==> src/rtl/local_port_adapter.sv <==
// Network-interface endpoint that bridges a core's push/pop FIFOs to a switch local port using 4-phase handshakes.
// Optional build macro NI_ADDR_CHECK_EN: also discard RX flits whose address differs from ADDR.
module local_port_adapter #(
  parameter int DATA_SIZE = 32,
  parameter int ADDR_SIZE = 4,
  parameter int ADDR      = 0,
  parameter int TX_LOG2   = 2,
  parameter int RX_LOG2   = 2
) (
  input  logic                               clk,
  input  logic                               a_rst,
  input  logic                               tx_valid,
  input  logic [ADDR_SIZE-1:0]               tx_addr,
  input  logic [DATA_SIZE-1:0]               tx_data,
  output logic                               tx_ready,
  output logic                               rx_valid,
  output logic [ADDR_SIZE-1:0]               rx_addr,
  output logic [DATA_SIZE-1:0]               rx_data,
  input  logic                               rx_ack,
  output logic [DATA_SIZE+ADDR_SIZE:0]       sw_data_o,
  output logic                               sw_wr_ready_out,
  input  logic                               sw_r_ready_in,
  input  logic [DATA_SIZE+ADDR_SIZE:0]       sw_data_i,
  input  logic                               sw_wr_ready_in,
  output logic                               sw_r_ready_out,
  output logic                               err_addr
);
  localparam int BUS_SIZE = DATA_SIZE + ADDR_SIZE + 1;
  localparam int PL_SIZE  = DATA_SIZE + ADDR_SIZE;
  localparam int TX_DEPTH = 1 << TX_LOG2;
  localparam int RX_DEPTH = 1 << RX_LOG2;

  typedef enum logic [1:0] {TX_IDLE, TX_REQ, TX_REL} tx_state_e;
  typedef enum logic {RX_WAIT, RX_ACK} rx_state_e;

  tx_state_e tx_state_q;
  rx_state_e rx_state_q;

  // ---------------- TX FIFO (core -> switch) ----------------
  logic [PL_SIZE-1:0] tx_mem [TX_DEPTH];
  logic [TX_LOG2:0]   tx_wr_q, tx_wr_d, tx_rd_q, tx_rd_d;
  logic               tx_empty, tx_full, tx_push, tx_pop;
  logic [PL_SIZE-1:0] tx_head;

  assign tx_empty = (tx_wr_q == tx_rd_q);
  assign tx_full  = (tx_wr_q[TX_LOG2] != tx_rd_q[TX_LOG2]) &&
                    (tx_wr_q[TX_LOG2-1:0] == tx_rd_q[TX_LOG2-1:0]);
  assign tx_ready = ~tx_full;
  assign tx_push  = tx_valid & ~tx_full;
  assign tx_head  = tx_mem[tx_rd_q[TX_LOG2-1:0]];
  // A new request may only start once the switch has released its previous acknowledge.
  assign tx_pop   = ~tx_empty & ~sw_r_ready_in &
                    ((tx_state_q == TX_IDLE) | (tx_state_q == TX_REL));
  assign tx_wr_d  = tx_wr_q + (TX_LOG2+1)'(tx_push);
  assign tx_rd_d  = tx_rd_q + (TX_LOG2+1)'(tx_pop);

  always_ff @(posedge clk) begin
    if (tx_push) tx_mem[tx_wr_q[TX_LOG2-1:0]] <= {tx_addr, tx_data};
  end

  always_ff @(posedge clk or posedge a_rst) begin
    if (a_rst) begin
      tx_wr_q <= '0;
      tx_rd_q <= '0;
    end else begin
      tx_wr_q <= tx_wr_d;
      tx_rd_q <= tx_rd_d;
    end
  end

  always_ff @(posedge clk or posedge a_rst) begin
    if (a_rst) begin
      tx_state_q      <= TX_IDLE;
      sw_wr_ready_out <= 1'b0;
      sw_data_o       <= '0;
    end else begin
      case (tx_state_q)
        TX_IDLE: begin
          if (tx_pop) begin
            sw_data_o       <= {1'b1, tx_head};
            sw_wr_ready_out <= 1'b1;
            tx_state_q      <= TX_REQ;
          end
        end
        TX_REQ: begin
          if (sw_r_ready_in) begin
            sw_wr_ready_out <= 1'b0;
            tx_state_q      <= TX_REL;
          end
        end
        TX_REL: begin
          if (!sw_r_ready_in) begin
            if (tx_pop) begin
              sw_data_o       <= {1'b1, tx_head};
              sw_wr_ready_out <= 1'b1;
              tx_state_q      <= TX_REQ;
            end else begin
              tx_state_q      <= TX_IDLE;
            end
          end
        end
        default: tx_state_q <= TX_IDLE;
      endcase
    end
  end

  // ---------------- RX FIFO (switch -> core) ----------------
  logic [PL_SIZE-1:0] rx_mem [RX_DEPTH];
  logic [RX_LOG2:0]   rx_wr_q, rx_wr_d, rx_rd_q, rx_rd_d;
  logic               rx_empty, rx_full, rx_fire, rx_keep, rx_push, rx_pop;
  logic [PL_SIZE-1:0] rx_head;

  assign rx_empty = (rx_wr_q == rx_rd_q);
  assign rx_full  = (rx_wr_q[RX_LOG2] != rx_rd_q[RX_LOG2]) &&
                    (rx_wr_q[RX_LOG2-1:0] == rx_rd_q[RX_LOG2-1:0]);
  assign rx_fire  = (rx_state_q == RX_WAIT) & sw_wr_ready_in & ~rx_full;
`ifdef NI_ADDR_CHECK_EN
  localparam logic [ADDR_SIZE-1:0] MY_ADDR = ADDR_SIZE'(ADDR);
  assign rx_keep  = sw_data_i[BUS_SIZE-1] & (sw_data_i[PL_SIZE-1:DATA_SIZE] == MY_ADDR);
`else
  assign rx_keep  = sw_data_i[BUS_SIZE-1];
`endif
  assign rx_push  = rx_fire & rx_keep;
  assign rx_pop   = rx_ack & ~rx_empty;
  assign rx_wr_d  = rx_wr_q + (RX_LOG2+1)'(rx_push);
  assign rx_rd_d  = rx_rd_q + (RX_LOG2+1)'(rx_pop);

  assign rx_valid = ~rx_empty;
  assign rx_head  = rx_mem[rx_rd_q[RX_LOG2-1:0]];
  // Head is gated so the outputs read as zero whenever nothing is queued.
  assign rx_addr  = rx_valid ? rx_head[PL_SIZE-1:DATA_SIZE] : '0;
  assign rx_data  = rx_valid ? rx_head[DATA_SIZE-1:0] : '0;

  always_ff @(posedge clk) begin
    if (rx_push) rx_mem[rx_wr_q[RX_LOG2-1:0]] <= sw_data_i[PL_SIZE-1:0];
  end

  always_ff @(posedge clk or posedge a_rst) begin
    if (a_rst) begin
      rx_wr_q <= '0;
      rx_rd_q <= '0;
    end else begin
      rx_wr_q <= rx_wr_d;
      rx_rd_q <= rx_rd_d;
    end
  end

  always_ff @(posedge clk or posedge a_rst) begin
    if (a_rst) begin
      rx_state_q     <= RX_WAIT;
      sw_r_ready_out <= 1'b0;
      err_addr       <= 1'b0;
    end else begin
      err_addr <= 1'b0;
      case (rx_state_q)
        RX_WAIT: begin
          if (rx_fire) begin
            sw_r_ready_out <= 1'b1;
            err_addr       <= ~rx_keep;
            rx_state_q     <= RX_ACK;
          end
        end
        RX_ACK: begin
          if (!sw_wr_ready_in) begin
            sw_r_ready_out <= 1'b0;
            rx_state_q     <= RX_WAIT;
          end
        end
        default: rx_state_q <= RX_WAIT;
      endcase
    end
  end
endmodule
==> config.mk <==
export PLATFORM = ihp-sg13g2
export DESIGN_NAME = local_port_adapter
export DESIGN_NICKNAME = d
export VERILOG_FILES = /design/src/rtl/local_port_adapter.sv
export SDC_FILE = /design/constraint.sdc
export NUM_CORES = 1
export LEC_CHECK = 0
export CAP_MARGIN = 20
export CELL_PAD_IN_SITES_DETAIL_PLACEMENT = 1
export CELL_PAD_IN_SITES_GLOBAL_PLACEMENT = 2
export CORE_MARGIN = 17
export CORE_UTILIZATION = 41
export CTS_BUF_LIST = sg13g2_buf_8
export CTS_CLUSTER_DIAMETER = 40
export DETAILED_ROUTE_END_ITERATION = 6
export DONT_BUFFER_PORTS = 1
export GPL_TIMING_DRIVEN = 0
export PLACE_DENSITY = 0.72
export SLEW_MARGIN = 40
export SYNTH_ARGS = -nofsm -noshare
export SYNTH_HDL_FRONTEND = slang
export SYNTH_SLANG_ARGS = --single-unit
==> constraint.sdc <==
create_clock -name clk -period 2.25 [get_ports clk]
set_clock_uncertainty 0.2 [all_clocks]
set_input_delay 0.1125 -clock clk [delete_from_list [all_inputs] [get_ports clk]]
set_output_delay 0.1125 -clock clk [all_outputs]
set_load 0.03 [all_outputs]
==> metrics.yaml, run 1 <==
sta:
  layout_min_cycle_time_ns: 2.08
  drv_fanout: 1
  fin_ws_ns: 0.165
  slew_headroom_pct: 81.2
  worst_pin_slew_ns: 0.473
  rsz0062_at_grt: "false"
  hold_violations: 0
  finalCritPeriodShare_pct: 92.6
  fmax_ghz: 0.480
  setup_viol: 0
  finalMaxSlewViolations: 0
critical_path:
  cp_max_fo: 8
  required_ns: 2.28
  cp.arrival_ns: 2.12
  crit_type: "reg2reg"
  start_kind: "register"
  endpoint_kind: "register"
yosys:
  yosys.area.top_type_share_pct: 59.6
  synth.most_common_cell: "dfrbpq_1"
  yosys_warnings: 1
  yosys.area.top_type: "dfrbpq_1"
  ys_seq_elements: 343
  synth.cells.most_frequent: "343 x dfrbpq_1, 324 x mux2_1, 72 x mux4_1"
  seq_area_frac_synth_pct: 59.6
  synth_ff_type: "dfrbpq_1"
  netlist_top_cells_area: "dfrbpq_1 60%, mux2_1 21%, mux4_1 9.7%, buf_16 3.9%, buf_8 1.4%"
  synthDistinctLibCells: 24
  synth_area_per_cell_um2: 31.0
  synthesis.area_um2: 28200
  synth_cells: 911
global_routing:
  overflow: 0
  grt_start_max_net_pins: 17
  grt_use_total_pct: 7.86
  antenna_found_initial: 0
  first_global_vias: 9851
  grt_pass1_wl_um: 78200
place:
  gp_congestion: 0.482
  dp_hpwl_um: 38300
  io_buffer_count: 0
  dp_cells: 1264
  pre_cts_slack_ns: -0.0130
  dpl_cell_area_um2: 30800
finish:
  nets: 1522
  n_antenna_cell: 0
  areaGrowthSynthToFinish_pct: 25.3
  layout-drive-gt1-share_pct: 15.1
  fin_util_pct: 52.6
  final_cells: 1513
  postLayoutCellArea_um2: 35400
floorplanning:
  well_tap_count: 0
  ios: 157
  fp.dieW_um: 296
  row_count: 68
  start_util_pct: 42.0
  fp.dieH_um: 296
  die-area_um2: 87800
  core_region_area_um2: 67200
cts:
  cts_tree: "built"
  htree_levels: 4
  clkLatencyLatePin_ns: 0.35
  postCtsSetupBuffers: 0
  cts_made_buffers: 99
  cts.sinks: 343
  cts.clk_slew.worst_paths_ns: 0.03
  cts_root_buf: "buf_8"
  cts.path.max_buffers: 3
route:
  drc: 0
  postRouteAntennaNets: 0
  wirelength_um: 52200
  vias: 8543
  vias_per_cell: 5.65
  wl_per_cell_um: 34.5
  drt_iter0_markers: 312
  first_pass_iters: 4
outcome:
  status: "finished with violations"
  violations: "fanout limit"
power_and_ir_drop:
  power.density_nw_per_um2: 789
  vdd_drop_max_mv: 10.6
  leakage_nw: 2190
  p_total_mw: 27.9
min_path:
  hold_class: "in2reg"
flow_run:
  maxCapViolCount: 0
-- power by group --
group | switching (mW) | total [mW] | internal, mW
clock | 2.19 | 6.33 | 4.14
combinational | 3.17 | 7.80 | 4.62
sequential | 1.37 | 13.8 | 12.4
-- layout make-up --
| cell class | instances | area [um^2] |
|---|---|---|
| Tie cell | 288 | 2090 |
| Sequential cell | 343 | 16800 |
| Multi-Input combinational cell | 492 | 9630 |
| Inverter | 6 | 32.7 |
| Fill cell | 3818 | 31900 |
| Timing Repair Buffer | 144 | 1770 |
| Clock inverter | 47 | 361 |
| Clock buffer | 124 | 2920 |
| Buffer | 69 | 1740 |
-- metrics by stage --
stage / hold slack [ns] / TNS [ns]
2_1_floorplan: -0.0316 / 0
3_5_place_dp: -0.0217 / -0.0555
6_report: 0.0451 / 0
4_1_cts: 0.00208 / 0
5_1_grt: 0.0132 / 0
3_3_place_gp: -0.0274 / -0.0560
-- what timing repair did --
item | CTS | global route
endpoints found under the setup margin | 29 | 119
resized for setup | 6 | 9
endpoints found under the hold margin | 306 | 0
hold buffers | 77 | 0
-- final timing paths --
check                           slack, ns  cells after the start         endpoint           from
worst max-delay path                 0.17                      7    sw_data_o[10]     tx_rd_q[0]
min in group asynchronous            0.11                      3       tx_rd_q[0]          a_rst
worst min register to register       0.09                      1       tx_wr_q[2]     tx_wr_q[2]
max in group asynchronous            1.17                      5  sw_wr_ready_out          a_rst
worst min-delay path                 0.05                      2    tx_state_q[0]  sw_r_ready_in
worst max register to register       0.17                      7    sw_data_o[10]     tx_rd_q[0]
-- cell usage in the layout (no fill, tap or decap), drive strengths merged, types with 6 or more instances in the layout --
cell type    count
nand2            6
buf            260
nand3            6
tiehi          288
mux2           324
nand4            6
inv             53
dlygate4sd3     77
mux4            72
xnor2           18
and2            36
dfrbpq         343
-- registers in the layout, indices dropped and copies added (netlist names) --
register         flops
rx_mem             144
tx_mem             144
sw_data_o           37
rx_rd_q              3
rx_wr_q              3
tx_rd_q              3
tx_wr_q              3
tx_state_q           2
err_addr             1
rx_state_q           1
sw_r_ready_out       1
sw_wr_ready_out      1
-- metal layers --
| metal | up-vias | GRT usage, % | wire length, um |
|---|---|---|---|
| Metal5 | - | 0 | 0 |
| Metal1 | 4558 | - | - |
| Metal2 | 3969 | 19.9 | 29500 |
| Metal4 | 0 | 0.0291 | 216 |
| Metal3 | 16 | 12.3 | 22400 |
-- kinds of logic (layout without fill, tap and decap cells) --
kind of cell / Yosys count / count (layout) / share of synthesized area, %
other: 1 / 288 / 0.0257
AO/OA/AOI/OAI: 6 / 6 / 0.193
XOR/XNOR: 19 / 19 / 0.978
buffers and inverters: 75 / 390 / 6.30
AND/OR/NAND/NOR: 71 / 71 / 2.39
multiplexers: 396 / 396 / 30.6
flip-flops: 343 / 343 / 59.6
-- worst max-delay path: stages, from the launching register on --
cell      delay (ns)
dfrbpq_1        0.19
buf_8           0.09
buf_4           0.10
buf_1           0.35
buf_2           0.20
buf_1           0.37
mux4_1          0.34
mux2_1          0.12
Power figures use the tool's default switching activity.
==> inputs of run 2 (changes only) <==
Settings changed: CORE_MARGIN 17 to 20, PLACE_DENSITY 0.72 to 0.75.
Clock period 2.25 ns to 1.8 ns, I/O delays scaled along.
==> run 2 against run 1 <==
  * The flow still finishes with violations (fanout limit)
  * First-iteration DRC count down 15%
  * Register-to-register slack worse by 0.08 ns
  * Via count up 0.43%
  * Critical path depth up 3
  * Global-route usage down 0.17 points
  * Die area up 4.1%
  * Final area up 0.27%
  * Final cell count down 0.99%
  * Non-clock buffer count up 3
  * Critical path type unchanged
  * Largest cell class unchanged
==> metrics.yaml, run 2 (same netlist as run 1, synthesis figures left out) <==
outcome:
  status: "finished with violations"  # unchanged
  violations: "fanout limit"  # unchanged
cts:
  cts.clk_slew.worst_paths_ns: 0.03  # about the same
  cts_tree: "built"  # unchanged
  htree_levels: 4  # unchanged
  cts.sinks: 343  # unchanged
  cts.path.max_buffers: 3  # unchanged
  cts_root_buf: "buf_8"  # unchanged
  cts_made_buffers: 95  # was 99
  clkLatencyLatePin_ns: 0.34  # was 0.35 ns
sta:
  drv_fanout: 1  # unchanged
  fmax_ghz: 0.582  # was 0.480 GHz
  setup_tns_ns: 0  # unchanged
  slew_headroom_pct: 81.0  # was 81.2%
  rsz0062_at_grt: "false"  # unchanged
  layout_min_cycle_time_ns: 1.72  # was 2.08 ns
  finalCritPeriodShare_pct: 95.5  # was 92.6%
  hold_violations: 0  # unchanged
  finalMaxSlewViolations: 0  # unchanged
  hold_ws_ns: 0.0865  # was 0.0451 ns
  worst_pin_slew_ns: 0.477  # was 0.473 ns
  setup_viol: 0  # unchanged
place:
  dp_hpwl_um: 39000  # was 38300 um
  io_buffer_count: 0  # unchanged
  dpl_cell_area_um2: 30800  # about the same
  gp_congestion: 0.492  # was 0.482
critical_path:
  endpoint_kind: "register"  # unchanged
  cp_max_fo: 8  # unchanged
  crit_type: "reg2reg"  # unchanged
  cp.arrival_ns: 1.74  # was 2.12 ns
  crit_path_top_delay_cell: "dfrbpq_2"  # was buf_1
  crit_chain: "buf_16 -> xnor2_1 -> nand3b_1 -> buf_8 -> nand4_1 -> buf_8 -> buf_4 -> buf_16 -> buf_2 -> mux2_1"  # was buf_8 -> buf_4 -> buf_1 -> buf_2 -> buf_1 -> mux4_1 -> mux2_1
  required_ns: 1.82  # was 2.28 ns
  cp.depth: 10  # was 7
  start_kind: "register"  # unchanged
  cp_top_family: "buffers and inverters"  # unchanged
  slowest_delay_ns: 0.20  # was 0.37 ns
  rr_worst_depth: 10  # was 7
  cp_num_buf_inv: 6  # was 5
global_routing:
  grt_start_max_net_pins: 17  # unchanged
  grt_pass1_wl_um: 78700  # was 78200 um
  overflow: 0  # unchanged
  grt_use_total_pct: 7.69  # was 7.86%
  first_global_vias: 9778  # was 9851
  antenna_found_initial: 0  # unchanged
finish:
  areaGrowthSynthToFinish_pct: 25.7  # was 25.3%
  nets: 1521  # was 1522
  postLayoutCellArea_um2: 35500  # was 35400 um^2
  n_antenna_cell: 0  # unchanged
  layout_common_cells: "341 x dfrbpq_1, 324 x mux2_1, 288 x tiehi, 137 x buf_8, 79 x dlygate4sd3_1"  # was 343 x dfrbpq_1, 324 x mux2_1, 288 x tiehi, 141 x buf_8, 77 x dlygate4sd3_1
  layout-drive-gt1-share_pct: 17.9  # was 15.1%
  layout_commonest_cell: "dfrbpq_1"  # unchanged
min_path:
  worstHoldPathCells: 3  # was 2
  hold_class: "in2reg"  # unchanged
route:
  drc: 0  # unchanged
  wl_per_cell_um: 35.4  # was 34.5 um
  vias_per_cell: 5.73  # was 5.65
  postRouteAntennaNets: 0  # unchanged
  first_pass_iters: 4  # unchanged
  wirelength_um: 53100  # was 52200 um
  vias: 8580  # was 8543
  drt_iter0_markers: 264  # was 312
floorplanning:
  well_tap_count: 0  # unchanged
  row_count: 68  # unchanged
  core_region_area_um2: 67400  # was 67200 um^2
  fp.dieW_um: 302  # was 296 um
  start_util_pct: 41.9  # was 42.0%
  fp.dieH_um: 302  # was 296 um
  die-area_um2: 91400  # was 87800 um^2
  ios: 157  # unchanged
power_and_ir_drop:
  vdd_drop_max_mv: 9.33  # was 10.6 mV
  power.density_nw_per_um2: 974  # was 789 nW/um^2
  leakage_nw: 2190  # about the same
flow_run:
  maxCapViolCount: 0  # unchanged
-- run 2: changes by cell type in the layout (fill, tap and decap cells not counted), sizes merged --
cell,previous run,this run
buf,260,241
dlygate4sd3,77,79
inv,53,55
-- run 2: worst min-delay path: stages --
cell and delay (ns):
dlygate4sd3_1 0.42, o21ai_1 0.06, inv_1 0.03
-- run 2: layout make-up --
| type | count | area [um^2] |
|---|---|---|
| inverters | 6 | 32.7 |
| clock buffers | 104 | 2450 |
| clock inverters | 49 | 379 |
| tie cells | 288 | 2090 |
| flip-flops and latches | 343 | 16800 |
| repair buffers | 149 | 2240 |
| multi-input cells | 492 | 9670 |
| plain buffers | 67 | 1780 |
| fillers | 3846 | 31900 |
-- run 2: layer usage --
metal	GRT usage (%)	vias to the layer above	wire [um]
Metal1	-	4540	-
Metal2	19.2	4015	29900
Metal3	12.2	25	23000
Metal4	0	0	102
Metal5	0	-	0
-- run 2: stage by stage --
stage,setup WS [ns],std cells,power [mW],util [%]
6_report,0.0813,1498,34.5,52.6
5_1_grt,0.000303,1498,36.0,52.6
4_1_cts,0.00144,1496,34.6,52.3
3_5_place_dp,-0.459,1263,27.1,45.7
3_3_place_gp,-0.447,1198,26.6,45.0
2_1_floorplan,0.339,1198,24.8,-
-- run 2: power breakdown --
part	internal, mW	switching [mW]
logic	6.24	4.05
clock network	4.38	2.57
registers	15.5	1.75
-- run 2: worst paths after layout --
path	start	end	slack, ns
max	rx_wr_q[0]	rx_mem[1][8]	0.08
min reg2reg	tx_wr_q[2]	tx_wr_q[2]	0.09
min	sw_wr_ready_in	rx_state_q	0.09
max reg2reg	rx_wr_q[0]	rx_mem[1][8]	0.08
min in group asynchronous	a_rst	sw_data_o[34]	0.25
max in group asynchronous	a_rst	sw_data_o[20]	0.53
-- run 2: repair_timing --
action                                  CTS  global route
pin swaps                                 2             6
gates resized for setup                  96            39
hold buffers                             79             0
setup buffers                             2             2
hold endpoints to repair                308             0
endpoints found under the setup margin  253           210
==> inputs of run 3 (changes only) <==
Settings changed: CAP_MARGIN 20 to 10, PLACE_DENSITY 0.75 to 0.72, RECOVER_POWER set to 100.
Clock period 1.8 ns to 1.7 ns, I/O delays scaled along.
==> run 3 against run 2 <==
  * Worst hold slack got worse by 0.042 ns
  * Core utilization increased by 0.89 points
  * Critical endpoint is now rx_data[4]
  * The run still ends with fanout limit unresolved
  * Critical path depth decreased by 2
  * Largest power group unchanged
==> metrics.yaml, run 3 (same netlist as run 1, synthesis figures left out) <==
sta:
  slew_headroom_pct: 82.2  # was 81.0%
  layout_min_cycle_time_ns: 1.68
  hold_violations: 0  # unchanged
  finalCritPeriodShare_pct: 98.5
  finalMaxSlewViolations: 0  # unchanged
  rsz0062_at_grt: "true"  # was false
  setup_viol: 0  # unchanged
  worst_pin_slew_ns: 0.447  # was 0.477 ns
  drv_fanout: 1  # unchanged
  fmax_ghz: 0.597
  fin_ws_ns: 0.0247  # was 0.0813 ns
floorplanning:
  ios: 157  # unchanged
  row_count: 68  # unchanged
  fp.dieW_um: 302  # unchanged
  die-area_um2: 91400  # unchanged
  fp.dieH_um: 302  # unchanged
  start_util_pct: 41.9  # unchanged
  well_tap_count: 0  # unchanged
  core_region_area_um2: 67400  # unchanged
finish:
  layout_common_cells: "339 x dfrbpq_1, 324 x mux2_1, 288 x tiehi, 162 x buf_8, 78 x dlygate4sd3_1"  # was 341 x dfrbpq_1, 324 x mux2_1, 288 x tiehi, 137 x buf_8, 79 x dlygate4sd3_1
  n_antenna_cell: 0  # unchanged
  final_cells: 1503  # was 1498
  layout-drive-gt1-share_pct: 19.2  # was 17.9%
  postLayoutCellArea_um2: 36100  # was 35500 um^2
  n_fill_cell: 3795  # was 3846
  areaGrowthSynthToFinish_pct: 27.8  # was 25.7%
  nets: 1526  # was 1521
  layout_commonest_cell: "dfrbpq_1"  # unchanged
critical_path:
  crit_chain: "xnor2_1 -> nand3_1 -> buf_2 -> buf_8 -> buf_16 -> buf_16 -> buf_16 -> and2_2"  # was buf_16 -> xnor2_1 -> nand3b_1 -> buf_8 -> nand4_1 -> buf_8 -> buf_4 -> buf_16 -> buf_2 -> mux2_1
  slowest_delay_ns: 0.19  # was 0.20 ns
  crit_path_top_delay_cell: "dfrbpq_2"  # unchanged
  endpoint_kind: "primary output"  # was register
  required_ns: 1.41  # was 1.82 ns
  cp_num_buf_inv: 5  # was 6
  crit_type: "reg2out"  # was reg2reg
  cp_top_family: "buffers and inverters"  # unchanged
  cp_max_fo: 8  # unchanged
  start_kind: "register"  # unchanged
  path_common_cell: "buf_16"
  cp.arrival_ns: 1.39  # was 1.74 ns
power_and_ir_drop:
  leakage_nw: 2170  # was 2190 nW
  power.density_nw_per_um2: 1030  # was 974 nW/um^2
  p_total_mw: 37.2  # was 34.5 mW
  vdd_drop_max_mv: 20.5  # was 9.33 mV
global_routing:
  first_global_vias: 9821  # was 9778
  antenna_found_initial: 0  # unchanged
  grt_use_total_pct: 7.63  # was 7.69%
  overflow: 0  # unchanged
  grt_start_max_net_pins: 17  # unchanged
  grt_pass1_wl_um: 77600  # was 78700 um
place:
  dp_hpwl_um: 38500  # was 39000 um
  io_buffer_count: 0  # unchanged
  dpl_cell_area_um2: 30800  # about the same
  dp_cells: 1265  # was 1263
  gp_congestion: 0.493  # was 0.492
  pre_cts_slack_ns: -0.575  # was -0.459 ns
cts:
  cts_root_buf: "buf_8"  # unchanged
  cts_tree: "built"  # unchanged
  cts.sinks: 343  # unchanged
  clkLatencyLatePin_ns: 0.34  # about the same
  cts_made_buffers: 95  # unchanged
  cts.path.max_buffers: 3  # unchanged
  htree_levels: 4  # unchanged
  cts.clk_slew.worst_paths_ns: 0.03  # about the same
min_path:
  hold_class: "in2reg"  # unchanged
route:
  vias_per_cell: 5.61  # was 5.73
  wirelength_um: 52700  # was 53100 um
  drt_iter0_markers: 318  # was 264
  postRouteAntennaNets: 0  # unchanged
  vias: 8431  # was 8580
  drc: 0  # unchanged
  wl_per_cell_um: 35.1  # was 35.4 um
  first_pass_iters: 4  # unchanged
outcome:
  status: "finished with violations"  # unchanged
  violations: "fanout limit"  # unchanged
flow_run:
  maxCapViolCount: 0  # unchanged
run 3: cell count changes in the layout (fill, tap and decap cells not counted), moves of 7 or more:
cell,delta
buf_8,+25
buf_4,-16
and2_1,-14
and2_2,+14
buf_2,-10
buf_16,+8
inv_4,-7
run 3: path summary, 6_finish.rpt:
path,to,slack (ns),cells past startpoint,start
setup / recovery,rx_data[4],0.02,8,rx_wr_q[2]
hold / removal,rx_state_q,0.04,3,sw_wr_ready_in
setup reg to reg,sw_data_o[11],0.05,10,tx_rd_q[0]
hold reg to reg,rx_wr_q[2],0.08,1,rx_wr_q[2]
max in group asynchronous,tx_state_q[0],0.61,5,a_rst
min in group asynchronous,tx_rd_q[0],0.09,3,a_rst
run 3: through the flow:
step	util (%)	hold WS, ns	setup TNS [ns]
global placement	45.0	-0.0555	-28.48
finish	53.5	0.0446	0
detailed placement	45.7	-0.0559	-112.70
global route	53.5	0.0147	-5.19
CTS	53.0	0.00290	-0.699
floorplan	-	-0.0591	0
run 3: per-layer routing:
layer / wire length (um) / global-route usage [%]
Metal5: 0 / 0
Metal4: 152 / 0
Metal3: 22600 / 12.0
Metal2: 29900 / 19.2
run 3: worst reg2reg max path: stages (launching register included):
cell,delay (ns)
dfrbpq_1,0.19
buf_8,0.08
xnor2_1,0.11
nand3_1,0.10
buf_1,0.16
nand2_1,0.10
buf_8,0.10
buf_8,0.09
buf_8,0.09
buf_4,0.13
mux2_1,0.18
run 3: layout make-up:
type	count	area [um^2]	area share (%)
buffer	65	1790	4.98
clock buffer	108	2550	7.07
clock inverter	45	318	0.881
inverter	6	32.7	0.0906
multi-input combinational	492	9690	26.9
sequential	343	16800	46.6
tie	288	2090	5.80
timing repair buffer	156	2770	7.68
run 3: timing repair:
action,CTS,global route
hold buffers,78,0
endpoints found under the setup margin,332,251
endpoints found under the hold margin,307,0
pin swaps,7,8
gates resized for setup,168,43
setup buffers,7,4
run 3: power breakdown:
group | total [mW] | switching (mW) | internal (mW)
Sequential | 18.3 | 1.83 | 16.4
Combinational | 11.5 | 4.38 | 7.14
Clock | 7.44 | 2.67 | 4.77
